This design was run with modified .lib files in place of the original ASAP7 PDK's. Gate delays, capacitances and power were changed (see the excerpt below), so these are not the results of the original ASAP7. The PDK's .lef, .gds and wire RC files are unchanged.

[src/rtl/rvcpu_pkg.sv]
// rvcpu: shared types for the multiply/divide unit
package rvcpu;
  typedef enum logic [2:0] {
    OP_MUL, OP_MULH, OP_MULHSU, OP_MULHU, OP_DIV, OP_DIVU, OP_REM, OP_REMU
  } muldiv_op_t;
  typedef enum logic [1:0] {ST_IDLE, ST_MUL, ST_DIV, ST_DONE} muldiv_state_t;
endpackage

[src/rtl/muldiv_signfix.sv]
// muldiv_signfix: conditional two's-complement negate, used for operand magnitudes and result sign fixup
module muldiv_signfix #(
  parameter int Width = 32
) (
  input  logic [Width-1:0] i_val,
  input  logic             i_neg,
  output logic [Width-1:0] o_val
);
  assign o_val = i_neg ? -i_val : i_val;
endmodule

[src/rtl/muldiv_unit.sv]
// muldiv_unit: iterative RISC-V M-extension multiply/divide, one bit per cycle
module muldiv_unit import rvcpu::*; #(
  parameter int Width = 32
) (
  input  logic             clk,
  input  logic             rst_n,
  input  logic             flush,
  input  logic             in_valid,
  output logic             in_ready,
  input  muldiv_op_t       op,
  input  logic [Width-1:0] a,
  input  logic [Width-1:0] b,
  output logic             out_valid,
  input  logic             out_ready,
  output logic [Width-1:0] res,
  output logic             busy
);
  localparam int CW = $clog2(Width) + 1;
  muldiv_state_t r_state, w_next;
  muldiv_op_t r_op;
  logic [Width-1:0] r_hi, r_lo, r_b, r_res;
  logic [CW-1:0] r_cnt;
  logic r_neg_q, r_neg_r;
  logic w_accept, w_last, w_sa, w_sb, w_is_div, w_dz, w_ovf;
  logic [Width-1:0] w_abs_a, w_abs_b, w_mhi, w_mlo, w_dr, w_dq, w_q_fix, w_r_fix;
  logic [Width:0] w_sum, w_shl, w_diff;
  logic [2*Width-1:0] w_p_fix;
  assign in_ready  = r_state == ST_IDLE;
  assign out_valid = r_state == ST_DONE;
  assign busy      = r_state != ST_IDLE;
  assign res       = r_res;
  assign w_accept  = in_valid & in_ready & ~flush;
  assign w_is_div  = op[2];
  assign w_sa      = op inside {OP_MUL, OP_MULH, OP_MULHSU, OP_DIV, OP_REM};
  assign w_sb      = op inside {OP_MUL, OP_MULH, OP_DIV, OP_REM};
  assign w_dz      = w_is_div && b == '0;
  assign w_ovf     = w_is_div && w_sb && a == {1'b1, {(Width-1){1'b0}}} && &b;
  assign w_last    = r_cnt == CW'(Width - 1);
  // shift-add step: hi:lo holds partial product above the unconsumed multiplier bits
  assign w_sum = {1'b0, r_hi} + (r_lo[0] ? {1'b0, r_b} : '0);
  assign w_mhi = w_sum[Width:1];
  assign w_mlo = {w_sum[0], r_lo[Width-1:1]};
  // restoring step: hi is the partial remainder, lo shifts dividend out and quotient in
  assign w_shl  = {r_hi, r_lo[Width-1]};
  assign w_diff = w_shl - {1'b0, r_b};
  assign w_dr   = w_diff[Width] ? w_shl[Width-1:0] : w_diff[Width-1:0];
  assign w_dq   = {r_lo[Width-2:0], ~w_diff[Width]};
  muldiv_signfix #(.Width(Width)) u_abs_a (.i_val(a), .i_neg(w_sa & a[Width-1]), .o_val(w_abs_a));
  muldiv_signfix #(.Width(Width)) u_abs_b (.i_val(b), .i_neg(w_sb & b[Width-1]), .o_val(w_abs_b));
  muldiv_signfix #(.Width(2*Width)) u_prod (.i_val({w_mhi, w_mlo}), .i_neg(r_neg_q), .o_val(w_p_fix));
  muldiv_signfix #(.Width(Width)) u_quo (.i_val(w_dq), .i_neg(r_neg_q), .o_val(w_q_fix));
  muldiv_signfix #(.Width(Width)) u_rem (.i_val(w_dr), .i_neg(r_neg_r), .o_val(w_r_fix));
  // state register
  always_ff @(posedge clk or negedge rst_n)
    if (!rst_n) r_state <= ST_IDLE;
    else r_state <= w_next;
  // next state: divide special cases skip iteration, flush overrides everything
  always_comb begin
    w_next = r_state;
    case (r_state)
      ST_IDLE: if (w_accept) w_next = !w_is_div ? ST_MUL : (w_dz | w_ovf) ? ST_DONE : ST_DIV;
      ST_MUL, ST_DIV: if (w_last) w_next = ST_DONE;
      ST_DONE: if (out_ready) w_next = ST_IDLE;
      default: w_next = ST_IDLE;
    endcase
    if (flush) w_next = ST_IDLE;
  end
  // operand capture, one iteration per cycle, signed result latched on the final iteration
  always_ff @(posedge clk or negedge rst_n)
    if (!rst_n) begin
      r_op    <= OP_MUL;
      r_hi    <= '0;
      r_lo    <= '0;
      r_b     <= '0;
      r_cnt   <= '0;
      r_neg_q <= 1'b0;
      r_neg_r <= 1'b0;
      r_res   <= '0;
    end else if (w_accept) begin
      r_op    <= op;
      r_hi    <= '0;
      r_lo    <= w_abs_a;
      r_b     <= w_abs_b;
      r_cnt   <= '0;
      r_neg_q <= (w_sa & a[Width-1]) ^ (w_sb & b[Width-1]);
      r_neg_r <= w_sa & a[Width-1];
      if (w_dz) r_res <= op[1] ? a : '1;
      else if (w_ovf) r_res <= op[1] ? '0 : a;
    end else if (r_state == ST_MUL || r_state == ST_DIV) begin
      r_cnt <= r_cnt + 1'b1;
      r_hi  <= r_state == ST_MUL ? w_mhi : w_dr;
      r_lo  <= r_state == ST_MUL ? w_mlo : w_dq;
      if (w_last)
        r_res <= r_state == ST_DIV ? (r_op[1] ? w_r_fix : w_q_fix) :
                 r_op == OP_MUL ? w_p_fix[Width-1:0] : w_p_fix[2*Width-1:Width];
    end
endmodule
[config.mk]
export PLATFORM = asap7
export DESIGN_NAME = muldiv_unit
export DESIGN_NICKNAME = d
export VERILOG_FILES = /design/src/rtl/rvcpu_pkg.sv /design/src/rtl/muldiv_signfix.sv /design/src/rtl/muldiv_unit.sv
export SDC_FILE = /design/constraint.sdc
export NUM_CORES = 1
export LEC_CHECK = 0
export BUFFER_PORTS_ARGS = -buffer_cell BUFx2_ASAP7_75t_R
export CAP_MARGIN = 40
export CORE_MARGIN = 2.5
export CORE_UTILIZATION = 34
export CORNER = TC
export DETAILED_ROUTE_END_ITERATION = 10
export GPL_TIMING_DRIVEN = 0
export HOLD_SLACK_MARGIN = 6.0
export SLEW_MARGIN = 20
export SYNTH_ARGS = -nofsm -noshare
export SYNTH_HDL_FRONTEND = slang
export SYNTH_SLANG_ARGS = --single-unit
export TC_NLDM_LIB_FILES = /design/modified/asap7sc7p5t_AO_RVT_TT_nldm_211120.lib /design/modified/asap7sc7p5t_INVBUF_RVT_TT_nldm_220122.lib /design/modified/asap7sc7p5t_OA_RVT_TT_nldm_211120.lib /design/modified/asap7sc7p5t_SIMPLE_RVT_TT_nldm_211120.lib /design/modified/asap7sc7p5t_SEQ_RVT_TT_nldm_220123.lib
export TNS_END_PERCENT = 10
[constraint.sdc]
# times in ps, capacitances in fF
create_clock -name clk -period 940 [get_ports clk]
set_input_delay 47 -clock clk [delete_from_list [all_inputs] [get_ports clk]]
set_output_delay 47 -clock clk [all_outputs]
set_load 1 [all_outputs]
[asap7_excerpts/config.mk]
# From asap7/config.mk (excerpt)
# A value set with ?= is a default, which the design's own settings replace.
export DONT_USE_CELLS          = *x1p*_ASAP7* *xp*_ASAP7*
export DONT_USE_CELLS          += SDF* ICG*
export PLACE_DENSITY ?= 0.60
export MIN_ROUTING_LAYER       ?= M2
export MIN_CLK_ROUTING_LAYER   ?= M4
export MAX_ROUTING_LAYER       ?= M7
[asap7_excerpts/tech.lef]
# From asap7/lef/asap7_tech_1x_201209.lef (excerpt)
LAYER M2
  TYPE ROUTING ;
  DIRECTION HORIZONTAL ;
  WIDTH 0.018 ;
  PITCH 0.045 0.036 ;
END M2
LAYER M3
  TYPE ROUTING ;
  DIRECTION VERTICAL ;
  PITCH 0.036 ;
  WIDTH 0.018 ;
END M3
LAYER M4
  TYPE ROUTING ;
  DIRECTION HORIZONTAL ;
  PITCH 0.048 ;
  WIDTH 0.024 ;
END M4
LAYER M5
  TYPE ROUTING ;
  DIRECTION VERTICAL ;
  PITCH 0.048 ;
  WIDTH 0.024 ;
END M5
LAYER M6
  TYPE ROUTING ;
  DIRECTION HORIZONTAL ;
  PITCH 0.064 ;
  WIDTH 0.032 ;
END M6
LAYER M7
  TYPE ROUTING ;
  DIRECTION VERTICAL ;
  PITCH 0.064 ;
  WIDTH 0.032 ;
  TYPE ROUTING ;
  DIRECTION VERTICAL ;
END M7
# From asap7/lef/asap7sc7p5t_28_R_1x_220121a.lef (excerpt)
SITE asap7sc7p5t
  CLASS CORE ;
  SIZE 0.054 BY 0.270 ;
END asap7sc7p5t
[asap7_excerpts/setRC.tcl]
# From asap7/setRC.tcl (excerpt)
# kohm/um and fF/um, for estimates until the routed wires are extracted.
set_layer_rc -layer M2 -resistance 4.62311E-02 -capacitance 1.84542E-01
set_layer_rc -layer M3 -resistance 3.63251E-02 -capacitance 1.53955E-01
set_layer_rc -layer M4 -resistance 2.03083E-02 -capacitance 1.89434E-01
set_layer_rc -layer M5 -resistance 1.93005E-02 -capacitance 1.71593E-01
set_layer_rc -layer M6 -resistance 1.18619E-02 -capacitance 1.76146E-01
set_layer_rc -layer M7 -resistance 1.25311E-02 -capacitance 1.47030E-01
set_wire_rc -signal -resistance 3.23151E-02 -capacitance 1.73323E-01
set_wire_rc -clock -resistance 5.13971E-02 -capacitance 1.44549E-01
[asap7_excerpts/modified/cells.lib]
/* Modified .lib (not the original ASAP7 values) */
/* Excerpt of the modified library that the flow read. Cells: for some kinds of gate, the type with
   the most instances after synthesis of run 1. Some cells of the worst setup path after layout of
   run 1 are included. Delay tables are given for some arcs of that path, cut to the rows and
   columns near its slews and loads. Of an arc's conditions, only those that set its delay on the
   path are kept. The other tables are samples, cut to their first index points. Units and nominal
   conditions, the same in each file, are given once. Everything else is left out. */
/* /design/modified/asap7sc7p5t_AO_RVT_TT_nldm_211120.lib (modified) */
library (asap7sc7p5t_AO_RVT_TT_nldm_211120) {
  delay_model : table_lookup;
  capacitive_load_unit (1,ff);
  leakage_power_unit : "1pW";
  time_unit : "1ps";
  voltage_unit : "1V";
  nom_voltage : 0.7;
  lu_table_template (delay_template_7x7_x1) {
    variable_1 : input_net_transition;
    variable_2 : total_output_net_capacitance;
  }
  power_lut_template (power_template_7x7_x1) {
    variable_1 : input_transition_time;
    variable_2 : total_output_net_capacitance;
  }
  cell (AO21x1_ASAP7_75t_R) {
    area : 0.08748;
    leakage_power () {
      value : 93.4264;
    }
    pin (Y) {
      direction : output;
      function : "(A1 * A2) + (B)";
      internal_power () {
        related_pin : "B";
        when : "(!A1 * !A2)";
        rise_power (power_template_7x7_x1) {
          index_1 ("5, 10");
          index_2 ("0.72, 1.44");
          values ( \
            "0.057611, 0.0599218", \
            "0.0552398, 0.0574201" \
          );
        }
      }
    }
    pin (A1) {
      direction : input;
      capacitance : 0.617188;
    }
    pin (A2) {
      direction : input;
      capacitance : 0.632722;
    }
    pin (B) {
      direction : input;
      capacitance : 0.633518;
    }
  }
  cell (AO22x1_ASAP7_75t_R) {
    area : 0.13122;
    pin (Y) {
      direction : output;
      function : "(A1 * A2) + (B1 * B2)";
      timing () {
        related_pin : "B2";
        timing_sense : positive_unate;
        timing_type : combinational;
        when : "(!A1 * A2 * B1)";
        cell_fall (delay_template_7x7_x1) {
          index_1 ("20, 40");
          index_2 ("1.44, 2.88, 5.76");
          values ( \
            "31.4668, 36.9755, 46.8021", \
            "37.3576, 42.8935, 52.7461" \
          );
        }
      }
    }
    pin (A1) {
      direction : input;
      capacitance : 0.414347;
    }
    pin (A2) {
      direction : input;
      capacitance : 0.453519;
    }
    pin (B1) {
      direction : input;
      capacitance : 0.440595;
    }
    pin (B2) {
      direction : input;
      capacitance : 0.470021;
    }
  }
}
/* /design/modified/asap7sc7p5t_INVBUF_RVT_TT_nldm_220122.lib (modified) */
library (asap7sc7p5t_INVBUF_RVT_TT_nldm_211120) {
  lu_table_template (delay_template_7x7_x1) {
    variable_1 : input_net_transition;
    variable_2 : total_output_net_capacitance;
  }
  cell (BUFx2_ASAP7_75t_R) {
    area : 0.0729;
    leakage_power () {
      value : 121.419;
    }
    pin (Y) {
      direction : output;
      function : "A";
    }
    pin (A) {
      direction : input;
      capacitance : 0.582364;
    }
  }
  cell (BUFx4f_ASAP7_75t_R) {
    area : 0.11664;
    pin (Y) {
      direction : output;
      function : "A";
      timing () {
        related_pin : "A";
        timing_sense : positive_unate;
        timing_type : combinational;
        cell_fall (delay_template_7x7_x1) {
          index_1 ("40, 80");
          index_2 ("11.52, 23.04");
          values ( \
            "32.7028, 41.16", \
            "40.4347, 48.9874" \
          );
        }
      }
    }
    pin (A) {
      direction : input;
      capacitance : 1.09457;
    }
  }
  cell (INVx1_ASAP7_75t_R) {
    area : 0.04374;
    leakage_power () {
      value : 23.533;
    }
    pin (Y) {
      direction : output;
      function : "!A";
      timing () {
        related_pin : "A";
        timing_sense : negative_unate;
        timing_type : combinational;
        cell_rise (delay_template_7x7_x1) {
          index_1 ("5, 10, 20");
          index_2 ("0.72, 1.44");
          values ( \
            "8.42672, 12.0063", \
            "10.6132, 14.1714", \
            "14.1437, 18.6277" \
          );
        }
      }
    }
    pin (A) {
      direction : input;
      capacitance : 0.595131;
    }
  }
}
/* /design/modified/asap7sc7p5t_OA_RVT_TT_nldm_211120.lib (modified) */
library (asap7sc7p5t_OA_RVT_TT_nldm_211120) {
  lu_table_template (delay_template_7x7_x1) {
    variable_1 : input_net_transition;
    variable_2 : total_output_net_capacitance;
  }
  cell (OA21x2_ASAP7_75t_R) {
    area : 0.10206;
    leakage_power () {
      value : 90.6892;
    }
    pin (Y) {
      direction : output;
      function : "(A1 * B) + (A2 * B)";
      timing () {
        related_pin : "A2";
        timing_sense : positive_unate;
        timing_type : combinational;
        cell_fall (delay_template_7x7_x1) {
          index_1 ("5, 10, 20, 40, 80");
          index_2 ("1.44, 2.88");
          values ( \
            "31.8245, 36.4519", \
            "33.6512, 38.2936", \
            "37.873, 42.5136", \
            "45.9379, 50.6054", \
            "57.525, 62.4798" \
          );
        }
      }
    }
    pin (A1) {
      direction : input;
      capacitance : 0.654527;
    }
    pin (A2) {
      direction : input;
      capacitance : 0.690171;
    }
    pin (B) {
      direction : input;
      capacitance : 0.675732;
    }
  }
}
/* /design/modified/asap7sc7p5t_SIMPLE_RVT_TT_nldm_211120.lib (modified) */
library (asap7sc7p5t_SIMPLE_RVT_TT_nldm_211120) {
  lu_table_template (delay_template_7x7_x1) {
    variable_1 : input_net_transition;
    variable_2 : total_output_net_capacitance;
  }
  power_lut_template (power_template_7x7_x1) {
    variable_1 : input_transition_time;
    variable_2 : total_output_net_capacitance;
  }
  cell (AND2x2_ASAP7_75t_R) {
    area : 0.08748;
    leakage_power () {
      value : 73.3951;
    }
    pin (Y) {
      direction : output;
      function : "(A * B)";
    }
    pin (A) {
      direction : input;
      capacitance : 0.618657;
    }
    pin (B) {
      direction : input;
      capacitance : 0.673692;
    }
  }
  cell (AND5x1_ASAP7_75t_R) {
    area : 0.11664;
    pin (Y) {
      direction : output;
      function : "(A * B * C * D * E)";
      timing () {
        related_pin : "A";
        timing_sense : positive_unate;
        timing_type : combinational;
        cell_rise (delay_template_7x7_x1) {
          index_1 ("10, 20, 40");
          index_2 ("5.76, 11.52");
          values ( \
            "47.7478, 67.7383", \
            "49.7094, 69.7281", \
            "54.2474, 74.2797" \
          );
        }
      }
    }
    pin (A) {
      direction : input;
      capacitance : 0.659781;
    }
    pin (B) {
      direction : input;
      capacitance : 0.598607;
    }
    pin (C) {
      direction : input;
      capacitance : 0.59742;
    }
    pin (D) {
      direction : input;
      capacitance : 0.599261;
    }
    pin (E) {
      direction : input;
      capacitance : 0.646431;
    }
  }
  cell (FAx1_ASAP7_75t_R) {
    area : 0.20412;
    pin (CON) {
      direction : output;
      function : "(!A * !B) + (!A * !CI) + (!B * !CI)";
      timing () {
        related_pin : "CI";
        timing_sense : negative_unate;
        timing_type : combinational;
        when : "(A * !B)";
        cell_fall (delay_template_7x7_x1) {
          index_1 ("20, 40");
          index_2 ("1.44, 2.88, 5.76");
          values ( \
            "22.9671, 31.3732, 47.7589", \
            "29.3821, 37.7822, 54.3656" \
          );
        }
      }
    }
    pin (SN) {
      direction : output;
      function : "(A * B * !CI) + (A * !B * CI) + (!A * B * CI) + (!A * !B * !CI)";
    }
    pin (A) {
      direction : input;
      capacitance : 2.57601;
    }
    pin (B) {
      direction : input;
      capacitance : 2.81536;
    }
    pin (CI) {
      direction : input;
      capacitance : 2.10719;
    }
  }
  cell (MAJx2_ASAP7_75t_R) {
    area : 0.13122;
    leakage_power () {
      value : 119.951;
    }
    pin (Y) {
      direction : output;
      function : "(A * B) + (A * C) + (B * C)";
    }
    pin (A) {
      direction : input;
      capacitance : 0.842641;
    }
    pin (B) {
      direction : input;
      capacitance : 1.59007;
    }
    pin (C) {
      direction : input;
      capacitance : 1.3522;
    }
  }
  cell (NAND2x1_ASAP7_75t_R) {
    area : 0.08748;
    leakage_power () {
      value : 49.2672;
    }
    pin (Y) {
      direction : output;
      function : "(!A) + (!B)";
      timing () {
        related_pin : "A";
        timing_sense : negative_unate;
        timing_type : combinational;
        cell_rise (delay_template_7x7_x1) {
          index_1 ("5, 10, 20");
          index_2 ("0.72, 1.44, 2.88");
          values ( \
            "10.1696, 13.0745, 18.7403", \
            "11.8506, 14.8509, 20.4979", \
            "15.4357, 18.3794, 24.0963" \
          );
        }
      }
    }
    pin (A) {
      direction : input;
      capacitance : 1.34665;
    }
    pin (B) {
      direction : input;
      capacitance : 1.34685;
    }
  }
  cell (NOR2x1_ASAP7_75t_R) {
    area : 0.08748;
    leakage_power () {
      value : 40.2108;
    }
    pin (Y) {
      direction : output;
      function : "(!A * !B)";
      timing () {
        related_pin : "A";
        timing_sense : negative_unate;
        timing_type : combinational;
        cell_rise (delay_template_7x7_x1) {
          index_1 ("40, 80");
          index_2 ("1.44, 2.88, 5.76");
          values ( \
            "19.3757, 25.7098, 36.7583", \
            "24.4331, 32.3999, 45.4559" \
          );
        }
      }
    }
    pin (A) {
      direction : input;
      capacitance : 1.46199;
    }
    pin (B) {
      direction : input;
      capacitance : 1.48508;
    }
  }
  cell (OR3x1_ASAP7_75t_R) {
    area : 0.08748;
    leakage_power () {
      value : 55.3204;
    }
    pin (Y) {
      direction : output;
      function : "(A) + (B) + (C)";
    }
    pin (A) {
      direction : input;
      capacitance : 0.579679;
    }
    pin (B) {
      direction : input;
      capacitance : 0.542001;
    }
    pin (C) {
      direction : input;
      capacitance : 0.542281;
    }
  }
  cell (OR4x1_ASAP7_75t_R) {
    area : 0.10206;
    pin (Y) {
      direction : output;
      function : "(A) + (B) + (C) + (D)";
      timing () {
        related_pin : "A";
        timing_sense : positive_unate;
        timing_type : combinational;
        cell_fall (delay_template_7x7_x1) {
          index_1 ("10, 20, 40");
          index_2 ("2.88, 5.76, 11.52");
          values ( \
            "51.8696, 65.1103, 88.7725", \
            "54.6452, 67.9004, 91.5952", \
            "61.4279, 74.6935, 98.371" \
          );
        }
      }
    }
    pin (A) {
      direction : input;
      capacitance : 0.584252;
    }
    pin (B) {
      direction : input;
      capacitance : 0.540818;
    }
    pin (C) {
      direction : input;
      capacitance : 0.536821;
    }
    pin (D) {
      direction : input;
      capacitance : 0.555887;
    }
  }
  cell (TIEHIx1_ASAP7_75t_R) {
    area : 0.04374;
    leakage_power () {
      value : 0.710235;
    }
    pin (H) {
      direction : output;
      function : "1";
    }
  }
  cell (XNOR2x2_ASAP7_75t_R) {
    area : 0.16038;
    leakage_power () {
      value : 144.288;
    }
    pin (Y) {
      direction : output;
      function : "(A * B) + (!A * !B)";
      internal_power () {
        related_pin : "B";
        when : "!A";
        rise_power (power_template_7x7_x1) {
          index_1 ("5, 10, 20");
          index_2 ("1.44, 2.88");
          values ( \
            "0.514176, 0.522405", \
            "0.510019, 0.517907", \
            "0.503897, 0.511786" \
          );
        }
      }
    }
    pin (A) {
      direction : input;
      capacitance : 1.08937;
    }
    pin (B) {
      direction : input;
      capacitance : 1.05319;
    }
  }
  cell (XOR2x2_ASAP7_75t_R) {
    area : 0.16038;
    pin (Y) {
      direction : output;
      function : "(A * !B) + (!A * B)";
      timing () {
        related_pin : "B";
        timing_sense : negative_unate;
        timing_type : combinational;
        when : "A";
        cell_fall (delay_template_7x7_x1) {
          index_1 ("10, 20, 40");
          index_2 ("1.44, 2.88, 5.76");
          values ( \
            "24.6966, 27.3614, 31.9625", \
            "26.6149, 29.2766, 33.8831", \
            "29.5775, 32.2393, 36.8432" \
          );
        }
      }
    }
    pin (A) {
      direction : input;
      capacitance : 1.03134;
    }
    pin (B) {
      direction : input;
      capacitance : 1.08867;
    }
  }
}
/* /design/modified/asap7sc7p5t_SEQ_RVT_TT_nldm_220123.lib (modified) */
library (asap7sc7p5t_SEQ_RVT_TT_nldm_220123) {
  lu_table_template (delay_template_7x7) {
    variable_1 : input_net_transition;
    variable_2 : total_output_net_capacitance;
  }
  power_lut_template (passive_power_template_7x1) {
    variable_1 : input_transition_time;
  }
  cell (DFFASRHQNx1_ASAP7_75t_R) {
    area : 0.37908;
    leakage_power () {
      value : 147.163;
    }
    pin (QN) {
      direction : output;
      function : "IQN";
      timing () {
        related_pin : "CLK";
        timing_sense : non_unate;
        timing_type : rising_edge;
        cell_fall (delay_template_7x7) {
          index_1 ("10, 20");
          index_2 ("2.88, 5.76");
          values ( \
            "55.1563, 65.8996", \
            "57.845, 68.5902" \
          );
        }
      }
    }
    pin (CLK) {
      direction : input;
      capacitance : 0.444383;
      internal_power () {
        when : "(!D * !RESETN * !SETN * !QN)";
        rise_power (passive_power_template_7x1) {
          index_1 ("5, 10, 20");
          values ( \
            "0.226962, 0.224492, 0.220344" \
          );
        }
      }
    }
    pin (D) {
      direction : input;
      capacitance : 0.539212;
    }
    pin (RESETN) {
      direction : input;
      capacitance : 0.710198;
    }
    pin (SETN) {
      direction : input;
      capacitance : 1.03627;
    }
    ff (IQN,IQNN) {
      clear : "!SETN";
      clocked_on : "CLK";
      next_state : "!D";
      preset : "!RESETN";
    }
  }
}
Results with the modified .lib:
Use of the excerpt's cells after synthesis of run 1
{"lib_cell": "AO21x1", "count": 217, "area_um2": 18.983}
{"lib_cell": "XNOR2x2", "count": 215, "area_um2": 34.482}
{"lib_cell": "BUFx2", "count": 207, "area_um2": 15.090}
{"lib_cell": "OA21x2", "count": 185, "area_um2": 18.881}
{"lib_cell": "AND2x2", "count": 165, "area_um2": 14.434}
{"lib_cell": "DFFASRHQNx1", "count": 141, "area_um2": 53.450}
{"lib_cell": "NAND2x1", "count": 137, "area_um2": 11.985}
{"lib_cell": "INVx1", "count": 136, "area_um2": 5.949}
{"lib_cell": "OR3x1", "count": 124, "area_um2": 10.848}
{"lib_cell": "NOR2x1", "count": 78, "area_um2": 6.823}
{"lib_cell": "XOR2x2", "count": 69, "area_um2": 11.066}
{"lib_cell": "OR4x1", "count": 50, "area_um2": 5.103}
{"lib_cell": "AND5x1", "count": 32, "area_um2": 3.732}
{"lib_cell": "MAJx2", "count": 17, "area_um2": 2.231}
{"lib_cell": "AO22x1", "count": 14, "area_um2": 1.837}
{"lib_cell": "FAx1", "count": 2, "area_um2": 0.408}
{"lib_cell": "TIEHIx1", "count": 1, "area_um2": 0.044}
{"lib_cell": "types not in the excerpt (26)", "count": 741, "area_um2": 89.390}
{"lib_cell": "total", "count": 2531, "area_um2": 304.737}

Worst setup path after layout of run 1, arc by arc
Extracted parasitics: loads include the wires, and delays are computed at the effective capacitance, not at the whole load.
{"block": "layout_launch", "path_type": "register to register", "launch_clock_arrival_ps": 77.0}
{"lib_cell": "DFFASRHQNx1", "pins": "CLK -> QN", "edges": "rise -> fall", "input_wire_delay_ps": 0.0, "input_slew_ps": 12.0, "fanout": 6, "load_fF": 5.60, "cell_delay_ps": 65.0}
{"lib_cell": "BUFx4f", "pins": "A -> Y", "edges": "fall -> fall", "input_wire_delay_ps": 1.7, "input_slew_ps": 46.8, "fanout": 19, "load_fF": 21.49, "cell_delay_ps": 38.6}
{"lib_cell": "BUFx2", "pins": "A -> Y", "edges": "fall -> fall", "input_wire_delay_ps": 3.0, "input_slew_ps": 41.4, "fanout": 10, "load_fF": 12.35, "cell_delay_ps": 41.9}
{"lib_cell": "BUFx4", "pins": "A -> Y", "edges": "fall -> fall", "input_wire_delay_ps": 1.0, "input_slew_ps": 43.8, "fanout": 19, "load_fF": 28.60, "cell_delay_ps": 44.7}
{"lib_cell": "BUFx6f", "pins": "A -> Y", "edges": "fall -> fall", "input_wire_delay_ps": 24.6, "input_slew_ps": 91.7, "fanout": 10, "load_fF": 14.78, "cell_delay_ps": 38.5}
{"lib_cell": "BUFx2", "pins": "A -> Y", "edges": "fall -> fall", "input_wire_delay_ps": 2.1, "input_slew_ps": 23.8, "fanout": 10, "load_fF": 15.00, "cell_delay_ps": 40.1}
{"lib_cell": "NOR2x1", "pins": "A -> Y", "edges": "fall -> rise", "input_wire_delay_ps": 7.0, "input_slew_ps": 55.8, "fanout": 1, "load_fF": 2.17, "cell_delay_ps": 24.8}
{"lib_cell": "FAx1", "pins": "CI -> CON", "edges": "rise -> fall", "input_wire_delay_ps": 0.1, "input_slew_ps": 29.8, "fanout": 3, "load_fF": 2.80, "cell_delay_ps": 33.9}
{"lib_cell": "OA21x2", "pins": "A2 -> Y", "edges": "fall -> fall", "input_wire_delay_ps": 0.4, "input_slew_ps": 53.9, "fanout": 1, "load_fF": 0.59, "cell_delay_ps": 47.1}
{"lib_cell": "OR3x1", "pins": "C -> Y", "edges": "fall -> fall", "input_wire_delay_ps": 0.0, "input_slew_ps": 13.1, "fanout": 2, "load_fF": 1.66, "cell_delay_ps": 40.9}
{"lib_cell": "AO33x2", "pins": "A3 -> Y", "edges": "fall -> fall", "input_wire_delay_ps": 0.3, "input_slew_ps": 23.0, "fanout": 4, "load_fF": 4.86, "cell_delay_ps": 54.6}
{"lib_cell": "AO22x1", "pins": "B2 -> Y", "edges": "fall -> fall", "input_wire_delay_ps": 1.4, "input_slew_ps": 28.9, "fanout": 3, "load_fF": 4.31, "cell_delay_ps": 44.0}
{"lib_cell": "OR4x1", "pins": "A -> Y", "edges": "fall -> fall", "input_wire_delay_ps": 1.0, "input_slew_ps": 36.3, "fanout": 4, "load_fF": 5.30, "cell_delay_ps": 70.4}
{"lib_cell": "AOI211x1", "pins": "A2 -> Y", "edges": "fall -> rise", "input_wire_delay_ps": 1.8, "input_slew_ps": 57.0, "fanout": 2, "load_fF": 2.61, "cell_delay_ps": 33.5}
{"lib_cell": "OR3x1", "pins": "B -> Y", "edges": "rise -> rise", "input_wire_delay_ps": 0.2, "input_slew_ps": 45.7, "fanout": 2, "load_fF": 2.85, "cell_delay_ps": 38.6}
{"lib_cell": "AND3x1", "pins": "A -> Y", "edges": "rise -> rise", "input_wire_delay_ps": 0.7, "input_slew_ps": 35.1, "fanout": 3, "load_fF": 3.46, "cell_delay_ps": 35.9}
{"lib_cell": "AND5x1", "pins": "A -> Y", "edges": "rise -> rise", "input_wire_delay_ps": 0.5, "input_slew_ps": 31.6, "fanout": 4, "load_fF": 3.85, "cell_delay_ps": 45.4}
{"lib_cell": "AO21x1", "pins": "A2 -> Y", "edges": "rise -> rise", "input_wire_delay_ps": 0.9, "input_slew_ps": 37.4, "fanout": 1, "load_fF": 1.22, "cell_delay_ps": 26.7}
{"lib_cell": "XOR2x2", "pins": "B -> Y", "edges": "rise -> fall", "input_wire_delay_ps": 0.1, "input_slew_ps": 15.7, "fanout": 1, "load_fF": 1.38, "cell_delay_ps": 25.6}
{"lib_cell": "OA21x2", "pins": "A2 -> Y", "edges": "fall -> fall", "input_wire_delay_ps": 0.3, "input_slew_ps": 10.5, "fanout": 1, "load_fF": 1.07, "cell_delay_ps": 32.7}
{"lib_cell": "AOI211x1", "pins": "B -> Y", "edges": "fall -> rise", "input_wire_delay_ps": 0.1, "input_slew_ps": 14.3, "fanout": 1, "load_fF": 1.39, "cell_delay_ps": 19.0}
{"lib_cell": "AO221x1", "pins": "C -> Y", "edges": "rise -> rise", "input_wire_delay_ps": 0.2, "input_slew_ps": 36.8, "fanout": 1, "load_fF": 0.65, "cell_delay_ps": 27.0}
{"block": "layout_capture", "arrival_ps": 993.4, "required_time_ps": 999.9, "path_slack_ps": 6.5}

Results with the modified .lib:
==> flow_metrics.tcl, run 1 <==
set metrics [dict create \
    place_congestion 0.676 \
    initial_utilization_pct 34.4 \
    synth_area_leaders "DFFASRHQNx1 18%, XNOR2x2 11%, AO21x1 6.2%, OA21x2 6.2%, BUFx2 5.0%" \
    critPathKind "reg -> reg" \
    r2r_slack_ps 7 \
    drt_iter0_markers 750 \
    hp-start "a[26]" \
    die-area_mm2 0.00122 \
    maxSlewHeadroom_pct 39.8 \
    p_seq_share_pct 10.3 \
    ant_nets 0 \
    synth_cells 2531 \
    cts_inserted_buffers 17 \
    cts-htree-levels 4 \
    p_clk_share_pct 9.1 \
    yosys_warnings 1 \
    fin_total_pwr_mw 2.84 \
    crit_path_start "r_lo[0]" \
    ys_types 43 \
    slowest_delay_ps 70 \
    clock-root-buffer "BUFx8" \
    grt_pass1_wl_um 15700 \
    viasPerCell 8.98 \
    worst_pin_slew_ps 193 \
    grt_pass1_vias 22860 \
    yosysTopAreaCell "DFFASRHQNx1" \
    maxSlewViolCount 0 \
    start_kind "flip-flop" \
    hold_viol_final 0 \
    clock_sinks 141 \
    vdd_drop_max_v 0.00301 \
    die_w_um 34.9 \
    route.detailed.drc 0 \
    numPortBuffers 103 \
    yosysSeqAreaShare_pct 17.5 \
    crit_buf_inv 5 \
    cp-end-kind "flip-flop" \
    final_cell_count_no_fill 3105 \
    status "completed" \
    cp_slowest_cell "OR4x1" \
    fin_tns_setup_ps 0 \
    routedWlPerCell_um 3.68 \
    hp-class "in -> reg" \
    placedCellCount 3052 \
    netSwitchingPower_mw 1.57 \
    ff2ff_path_depth 21 \
    multi_input_area_um2 230 \
    fin_ws_ps 6.51 \
    clock.fmax_mhz 1070 \
    num_rows 110 \
    final_util_pct 38.1 \
    power_frac_comb_pct 80.6 \
    core_um2 887 \
    syn_area_per_cell_um2 0.120 \
    post-route-cell-area_um2 338 \
    antenna_cells 0 \
    sw_frac_of_total_pct 55.2 \
    maxCapViolCount 0 \
    synth.top_cell.area_share_pct 17.5 \
    drive_gt1_share_pct 44.3 \
    post-route-period-util_pct 99.3 \
    clock_latency_ps 79 \
    cts.clk_slew.worst_paths_ps 14 \
    fin_nets 2890 \
    hpwl_um 9400 \
    regArea_um2 53.5 \
    overflow 0 \
    cts_tree "built" \
    ys_ff_latch 141 \
    skew_ps 10.9 \
    path_cells "BUFx4f > BUFx2 > BUFx4 > BUFx6f > BUFx2 > NOR2x1 > FAx1 > OA21x2 > OR3x1 > AO33x2 > AO22x1 > OR4x1 > AOI211x1 > OR3x1 > AND3x1 > AND5x1 > AO21x1 > XOR2x2 > OA21x2 > AOI211x1 > AO221x1" \
    fin_crit_ps 933 \
    first_pass_iters 6 \
    ios 107 \
    worstReg2RegEnd "res[28]" \
    placed_area_um2 327 \
    syn_area_um2 305 \
    dr_wl_m3_um 5380 \
    clock_path_buffers 2 \
    totalWireLength_um 11400 \
    m2_length_um 4180 \
    worstPathMaxFanout 19 \
    p_int_mw 1.27 \
    leakage_nw 164 \
    worstPathArrival_ps 993 \
    crit_family "compound AO/OA/AOI/OAI gates" \
    m4_length_um 1520 \
    power_density_mw_per_mm2 8400 \
    hold_path_end "r_lo[26]" \
    dpl_worst_slack_ps -82.3 \
    crit_required_ps 1000 \
    grt_max_degree 62 \
    die_height_um 34.9 \
    worstHoldPathCells 3 \
    finalSetupViolCount 0 \
    fillers 4669 \
    grt_usage_pct 10.8 \
    area_growth_syn_to_layout_pct 11.0 \
    async_reset_ff_share_pct 100 \
    whs_ps 10.5 \
    vias 27887 \
    synth_ff_type "DFFASRHQNx1" \
    r2r-start "r_lo[0]" \
]
==> repair_timing <==
item / 4_1_cts / 5_1_grt
resized for setup: 6 / 1
endpoints found under the hold margin: 54 / 0
hold buffers: 20 / 0
endpoints found under the setup margin: 19 / 9
setup buffers: 1 / 2
pin swaps: 3 / 2
==> synthesized netlist by cell type (all sizes together) (19+ instances only) <==
cell type,count
BUF,214
OA21,185
AO21,217
OR2,81
AND5,32
AND3,162
AND2,165
AND4,58
OR5,28
NAND2,138
OAI21,47
OA211,56
AO221,40
OR3,124
XNOR2,215
AO222,22
AOI211,19
NOR2,78
OR4,50
DFFASRHQN,141
XOR2,69
AOI21,82
INV,136
==> registers in the layout (all words and copies together), names as in the netlist <==
signal	flops
r_b	32
r_hi	32
r_lo	32
res	32
r_cnt	6
r_op	3
r_state	2
r_neg_q	1
r_neg_r	1
==> worst max path at each step <==
| stage | endpoint | slack, ps | cells after the start |
|---|---|---|---|
| 3_3_place_gp | res[28] | -83 | 23 |
| 6_report | res[28] | 7 | 21 |
| 5_1_grt | res[28] | -2 | 21 |
| 3_5_place_dp | res[28] | -82 | 23 |
| 4_1_cts | res[28] | 5 | 21 |
| 2_1_floorplan | res[27] | 93 | 23 |
==> layer usage <==
layer	part of all wire [%]	GRT usage, %
M2	37	24.4
M6	0.079	0
M4	13	4.35
M5	2.9	2.43
M7	0	0
M3	47	21.2
==> cells by family after synthesis <==
| logic type | after synthesis | synth area share (%) |
|---|---|---|
| AO/OA/AOI/OAI | 795 | 30.8 |
| XOR/XNOR | 284 | 14.9 |
| adder cells (fa/ha/maj) | 19 | 0.866 |
| buffers and inverters | 350 | 7.12 |
| flip-flops | 141 | 17.5 |
| other | 1 | 0.0144 |
| AND/OR/NAND/NOR | 941 | 28.7 |
==> cell type report <==
cell class,instances,share of cell area [%]
Multi-Input combinational cell,2039,67.9
Sequential cell,141,15.8
Buffer,212,4.66
Timing Repair Buffer,128,3.00
Tap cell,276,2.38
Clock buffer,19,1.83
Tie cell,141,1.82
Inverter,136,1.76
Clock inverter,13,0.867
==> placed cells by master (no fill, tap or decap), types with 136 or more instances in the layout <==
master / Yosys / layout
DFFASRHQNx1: 141 / 141
NAND2x1: 137 / 137
AND3x1: 162 / 162
BUFx2: 207 / 324
XNOR2x2: 215 / 215
OA21x2: 185 / 185
AO21x1: 217 / 217
AND2x2: 165 / 165
TIEHIx1: 1 / 141
INVx1: 136 / 136
==> worst register-to-register path: stages, from the launching register on <==
cell,delay [ps]
DFFASRHQNx1,65
BUFx4f,40
BUFx2,45
BUFx4,46
BUFx6f,63
BUFx2,42
NOR2x1,32
FAx1,34
OA21x2,47
OR3x1,41
AO33x2,55
AO22x1,45
OR4x1,71
AOI211x1,35
OR3x1,39
AND3x1,37
AND5x1,46
AO21x1,28
XOR2x2,26
OA21x2,33
AOI211x1,19
AO221x1,27
==> power by group through the flow <==
stage,clock (mW),combinational [mW],sequential [mW]
floorplan,0,1.85,0.281
global placement,0,2.24,0.295
detailed placement,0,2.24,0.295
CTS,0.259,2.25,0.292
global route,0.266,2.34,0.298
finish,0.257,2.29,0.293
No activity file was read; power rests on OpenSTA's default activity.
==> run 2: changes to the inputs <==
--- a/config.mk
+++ b/config.mk
@@ -7,12 +7,12 @@
 export LEC_CHECK = 0
 export BUFFER_PORTS_ARGS = -buffer_cell BUFx2_ASAP7_75t_R
 export CAP_MARGIN = 40
-export CORE_MARGIN = 2.5
 export CORE_UTILIZATION = 34
 export CORNER = TC
 export DETAILED_ROUTE_END_ITERATION = 10
 export GPL_TIMING_DRIVEN = 0
 export HOLD_SLACK_MARGIN = 6.0
+export SETUP_SLACK_MARGIN = 30.0
 export SLEW_MARGIN = 20
 export SYNTH_ARGS = -nofsm -noshare
 export SYNTH_HDL_FRONTEND = slang
==> constraint.sdc (replaced) <==
# times in ps, capacitances in fF
create_clock -name clk -period 940 [get_ports clk]
set_input_delay 141 -clock clk [delete_from_list [all_inputs] [get_ports clk]]
set_output_delay 141 -clock clk [all_outputs]
set_load 1 [all_outputs]
Results with the modified .lib:
==> run 2 against run 1 <==
- combinational power about the same
- maximum frequency is 2.9% higher
- worst hold slack gained 39 ps
- sequential share of layout area increased by 0.084 points
- largest power group unchanged
- via count is 0.46% lower
- clock power is 5% higher
- cell area is 0.53% lower
==> flow_metrics.tcl, run 2 (same netlist as run 1, synthesis figures left out) <==
set metrics [dict create \
    crit_buf_inv 7 \
    fin_total_pwr_mw 2.86 \
    fin_crit_ps 907 \
    core_um2 887 \
    fillers 4756 \
    viasPerCell 8.99 \
    critPathKind "reg -> reg" \
    cts.clk_slew.worst_paths_ps 13 \
    hold_viol_final 0 \
    maxSlewViolCount 0 \
    final_util_pct 37.9 \
    drt_iter0_markers 704 \
    status "completed" \
    clock_sinks 141 \
    cts_inserted_buffers 17 \
    worstPathArrival_ps 966 \
    start_kind "flip-flop" \
    slowest_delay_ps 66 \
    r2r-start "r_lo[0]" \
    fin_ws_ps 32.5 \
    totalWireLength_um 11300 \
    vdd_drop_max_v 0.00294 \
    die-area_mm2 0.00102 \
    post-route-period-util_pct 96.5 \
    placedCellCount 3052 \
    power_density_mw_per_mm2 8500 \
    placed_area_um2 327 \
    hpwl_um 9220 \
    cp_slowest_cell "OR4x2" \
    skew_ps 12.1 \
    fin_nets 2873 \
    die_height_um 31.9 \
    first_pass_iters 4 \
    area_growth_syn_to_layout_pct 10.4 \
    numPortBuffers 103 \
    antenna_cells 0 \
    dpl_worst_slack_ps -89.0 \
    finalSetupViolCount 0 \
    leakage_nw 165 \
    clock_path_buffers 2 \
    crit_path_frequent_cell "BUFx3" \
    ant_nets 0 \
    crit_family "compound AO/OA/AOI/OAI gates" \
    die_w_um 31.9 \
    fin_tns_setup_ps 0 \
    cp-end-kind "flip-flop" \
    regArea_um2 53.5 \
    grt_max_degree 62 \
    vias 27760 \
    route.detailed.drc 0 \
    post-route-cell-area_um2 336 \
    final_common_cell "BUFx2" \
    worst_pin_slew_ps 153 \
    maxSlewHeadroom_pct 52.1 \
    final_cell_mix "303 x BUFx2, 217 x AO21x1, 215 x XNOR2x2, 185 x OA21x2, 165 x AND2x2" \
    hp-class "reg -> reg" \
    dr.max_layer_used "M6" \
    clock_latency_ps 79 \
    clock-root-buffer "BUFx8" \
    multi_input_area_um2 230 \
    routedWlPerCell_um 3.67 \
    whs_ps 49.3 \
    grt_setup_unrepaired "true" \
    m2_length_um 4150 \
    cts_tree "built" \
    crit_path_start "r_lo[0]" \
    worstPathMaxFanout 10 \
    maxCapViolCount 0 \
    place_congestion 0.676 \
    crit_required_ps 999 \
    grt_usage_pct 12.9 \
    final_cell_count_no_fill 3088 \
    m4_length_um 1450 \
    path_cells "BUFx3 > BUFx3 > BUFx3 > BUFx3 > BUFx6f > BUFx4f > BUFx4f > NOR2x1 > FAx1 > OA21x2 > OR3x1 > AO33x2 > AO22x2 > OR4x2 > AO21x1 > OA211x2 > XNOR2x2 > NAND2x1 > NOR2x1 > AO21x1 > XNOR2x2 > AO221x1 > AO32x1" \
    clock.fmax_mhz 1100 \
    num_rows 110 \
    dr_wl_m3_um 5400 \
    drive_gt1_share_pct 44.1 \
    ios 107 \
    cts-htree-levels 4 \
    grt_pass1_vias 22956 \
    grt_pass1_wl_um 15600 \
    ctsHoldBuffers 0 \
    overflow 0 \
    initial_utilization_pct 34.4 \
    hp-start "res[6]" \
]
## run 2: changes by cell type in the layout (fill, tap and decap cells not counted), moves of 2 or more
cell,previous run,this run
CKINVDCx8,2,0
CKINVDCx6p67,2,0
BUFx3,9,14
BUFx10,0,2
BUFx8,1,4
CKINVDCx5p33,3,1
BUFx2,324,303
INVx6,0,2
INVx8,2,0
## run 2: worst paths after layout
path | slack [ps] | depth (start not counted) | to
worst max-delay path | 33 | 23 | res[29]
worst min-delay path | 49 | 1 | res[6]
worst max register to register | 33 | 23 | res[29]
worst min register to register | 49 | 1 | res[6]
max in group asynchronous | 734 | 3 | r_lo[30]
min in group asynchronous | 77 | 1 | r_b[28]
## run 2: timing repair
item	in CTS	in global routing
pin swaps	4	3
gates resized for setup	13	1
setup buffers	3	1
gates cloned	0	0
endpoints found under the setup margin	27	9
## run 2: report_power, final
group	switching, mW	total (mW)	internal, mW
clock	0.0932	0.271	0.178
sequential	0.0651	0.293	0.227
combinational	1.40	2.30	0.895
## run 2: layout make-up
type                    count  share of cell area [%]
clock inverters             6                   0.238
flip-flops and latches    141                    15.9
multi-input cells        2039                    68.3
plain buffers             214                    4.75
tie cells                 141                    1.83
inverters                 136                    1.77
well taps                 276                    2.39
repair buffers            109                    2.61
clock buffers              26                    2.27
## run 2: worst reg2reg max path: stages (launching register included)
cell         delay, ps
DFFASRHQNx1         53
BUFx3               32
BUFx3               36
BUFx3               37
BUFx3               32
BUFx6f              44
BUFx4f              35
BUFx4f              33
NOR2x1              27
FAx1                31
OA21x2              46
OR3x1               41
AO33x2              56
AO22x2              40
OR4x2               67
AO21x1              31
OA211x2             54
XNOR2x2             37
NAND2x1             27
NOR2x1              13
AO21x1              24
XNOR2x2             31
AO221x1             33
AO32x1              28
## run 2: layer usage
metal,GRT usage (%),up-vias
M4,4.71,224
M2,29.8,15722
M6,0,0
M3,25.3,2221
M5,2.96,4
M1,-,9589
M7,0,-
==> run 3: changes to the inputs <==
--- a/config.mk
+++ b/config.mk
@@ -12,6 +12,7 @@
 export DETAILED_ROUTE_END_ITERATION = 10
 export GPL_TIMING_DRIVEN = 0
 export HOLD_SLACK_MARGIN = 6.0
+export MAX_ROUTING_LAYER = M5
 export SETUP_SLACK_MARGIN = 30.0
 export SLEW_MARGIN = 20
 export SYNTH_ARGS = -nofsm -noshare
==> constraint.sdc (replaced) <==
# times in ps, capacitances in fF
create_clock -name clk -period 920 [get_ports clk]
set_input_delay 138 -clock clk [delete_from_list [all_inputs] [get_ports clk]]
set_output_delay 138 -clock clk [all_outputs]
set_load 1 [all_outputs]
Results with the modified .lib:
==> run 3 against run 2 <==
- global-route usage is 3.9 points higher
- largest cell class unchanged
- clock power is 2% higher
- cell area hardly changed
- critical path depth is 1 higher
- register-to-register slack hardly changed
- wire length is 0.18% lower
- first-iteration DRC count is 9.7% higher
- sequential power is 2% higher
- final cell count hardly changed
- worst hold slack worse by 0.25 ps
- sequential cell count stayed put
- maximum frequency is 2.4% higher
==> flow_metrics.tcl, run 3 (same netlist as run 1, synthesis figures left out) <==
set metrics [dict create \
    fin_nets 2874 \
    status "completed" \
    grt_usage_pct 16.8 \
    crit_path_frequent_cell "BUFx4f" \
    worstPathMaxFanout 10 \
    worstPathArrival_ps 941 \
    numPortBuffers 103 \
    placed_area_um2 327 \
    clock_latency_ps 79 \
    power_density_mw_per_mm2 8670 \
    hold_viol_final 0 \
    finalSetupViolCount 0 \
    worst_pin_slew_ps 161 \
    crit_buf_inv 8 \
    cp-end-kind "flip-flop" \
    num_rows 110 \
    grt_pass1_wl_um 15600 \
    viasPerCell 8.92 \
    clock_path_buffers 2 \
    start_kind "flip-flop" \
    cts.clk_slew.worst_paths_ps 13 \
    cp_slowest_cell "OA31x2" \
    post-route-cell-area_um2 337 \
    hp-class "reg -> reg" \
    final_cell_count_no_fill 3089 \
    overflow 0 \
    grt_max_degree 62 \
    critPathKind "reg -> reg" \
    vias 27539 \
    first_pass_iters 5 \
    hpwl_um 9220 \
    maxSlewViolCount 0 \
    fin_crit_ps 886 \
    ant_nets 0 \
    path_cells "BUFx4f > BUFx4f > BUFx3 > BUFx4f > BUFx6f > BUFx4f > BUFx6f > NOR2x1 > FAx1 > BUFx3 > AO21x1 > AO221x1 > AO33x2 > AO211x2 > AND3x1 > OA31x2 > XNOR2x2 > AND4x1 > AND4x1 > AO21x1 > XNOR2x2 > AO221x1 > AO21x1 > AOI22x1" \
    antenna_cells 0 \
    hp-start "res[6]" \
    clock_sinks 141 \
    clock-root-buffer "BUFx8" \
    crit_family "compound AO/OA/AOI/OAI gates" \
    post-route-period-util_pct 96.3 \
    cts_tree "built" \
    crit_required_ps 975 \
    cts-htree-levels 4 \
    final_cell_mix "303 x BUFx2, 217 x AO21x1, 215 x XNOR2x2, 185 x OA21x2, 165 x AND2x2" \
    m2_length_um 4120 \
    drt_iter0_markers 772 \
    die_height_um 31.9 \
    r2r-start "r_lo[0]" \
    final_util_pct 38.0 \
    totalWireLength_um 11300 \
    ctsHoldBuffers 0 \
    routedWlPerCell_um 3.66 \
    clock.fmax_mhz 1130 \
    maxCapViolCount 0 \
    fin_total_pwr_mw 2.92 \
    grt_pass1_vias 22874 \
    skew_ps 12.0 \
    slowest_delay_ps 57 \
    area_growth_syn_to_layout_pct 10.4 \
    ios 107 \
    placedCellCount 3052 \
    grt_setup_unrepaired "true" \
    place_congestion 0.776 \
    maxSlewHeadroom_pct 49.6 \
    leakage_nw 165 \
    route.detailed.drc 0 \
    drive_gt1_share_pct 44.1 \
    m4_length_um 1470 \
    die-area_mm2 0.00102 \
    initial_utilization_pct 34.4 \
    core_um2 887 \
    cts_inserted_buffers 17 \
    crit_path_start "r_lo[0]" \
    die_w_um 31.9 \
    final_common_cell "BUFx2" \
    vdd_drop_max_v 0.00301 \
    dr_wl_m3_um 5360 \
]
-- run 3: changes by cell type in the layout (fill, tap and decap cells not counted) --
cell and delta:
BUFx3 -2, BUFx6f +1, BUFx4f +2
-- run 3: worst reg2reg max path: cells and delay by family, from the launching register on --
kind,cells,stage delay (ps)
buffers and inverters,8,258
xor gates and xnor gates,2,64
DFF,1,54
AOI/OAI and AO/OA,9,300
and+or+nand+nor,4,151
adders and majority gates,1,36
-- run 3: final timing paths --
kind                             to  slack [ps]  depth (start not counted)
setup / recovery            res[25]          34                         24
hold / removal               res[6]          49                          1
setup reg to reg            res[25]          34                         24
hold reg to reg              res[6]          49                          1
max in group asynchronous  r_lo[30]         713                          3
min in group asynchronous   r_b[28]          73                          1
-- run 3: final cells by class --
type                            instances  area (µm²)
Buffer                                214        16.1
Timing Repair Buffer                  110        8.86
Clock buffer                           26        7.63
Inverter                              136        5.95
Clock inverter                          6       0.802
Fill cell                            4764         550
Sequential cell                       141        53.5
Tap cell                              276        8.05
Tie cell                              141        6.17
Multi-Input combinational cell       2039         230
-- run 3: what timing repair did --
action	4_1_cts	5_1_grt
setup buffers	3	2
pin swaps	4	4
hold endpoints to repair	0	0
setup endpoints to repair	29	11
resized for setup	18	0
-- run 3: routing by layer --
metal / GRT usage, % / up-vias / part of all wire (%)
M7: - / - / 0
M6: - / 0 / 0
M5: 3.06 / 0 / 3.1
M4: 4.66 / 231 / 13
M3: 25.3 / 2219 / 47
M2: 29.9 / 15499 / 36
M1: - / 9590 / -
-- run 3: report_power, final --
| part | internal [mW] | leakage, nW | switching (mW) | total (mW) |
|---|---|---|---|---|
| clock | 0.182 | 11.0 | 0.0955 | 0.277 |
| combinational | 0.916 | 142 | 1.43 | 2.34 |
| sequential | 0.232 | 12.6 | 0.0666 | 0.299 |
| total | 1.33 | 165 | 1.59 | 2.92 |
-- run 3: per-stage QoR --
stage	TNS (ps)	hold slack [ps]	setup slack, ps
after global routing	0	51.1	26.7
final	0	49.1	33.6
after detailed placement	-1803	49.9	-109
after floorplan	0	46.0	73.1
after CTS	0	49.7	30.6
after global placement	-1821	49.4	-113
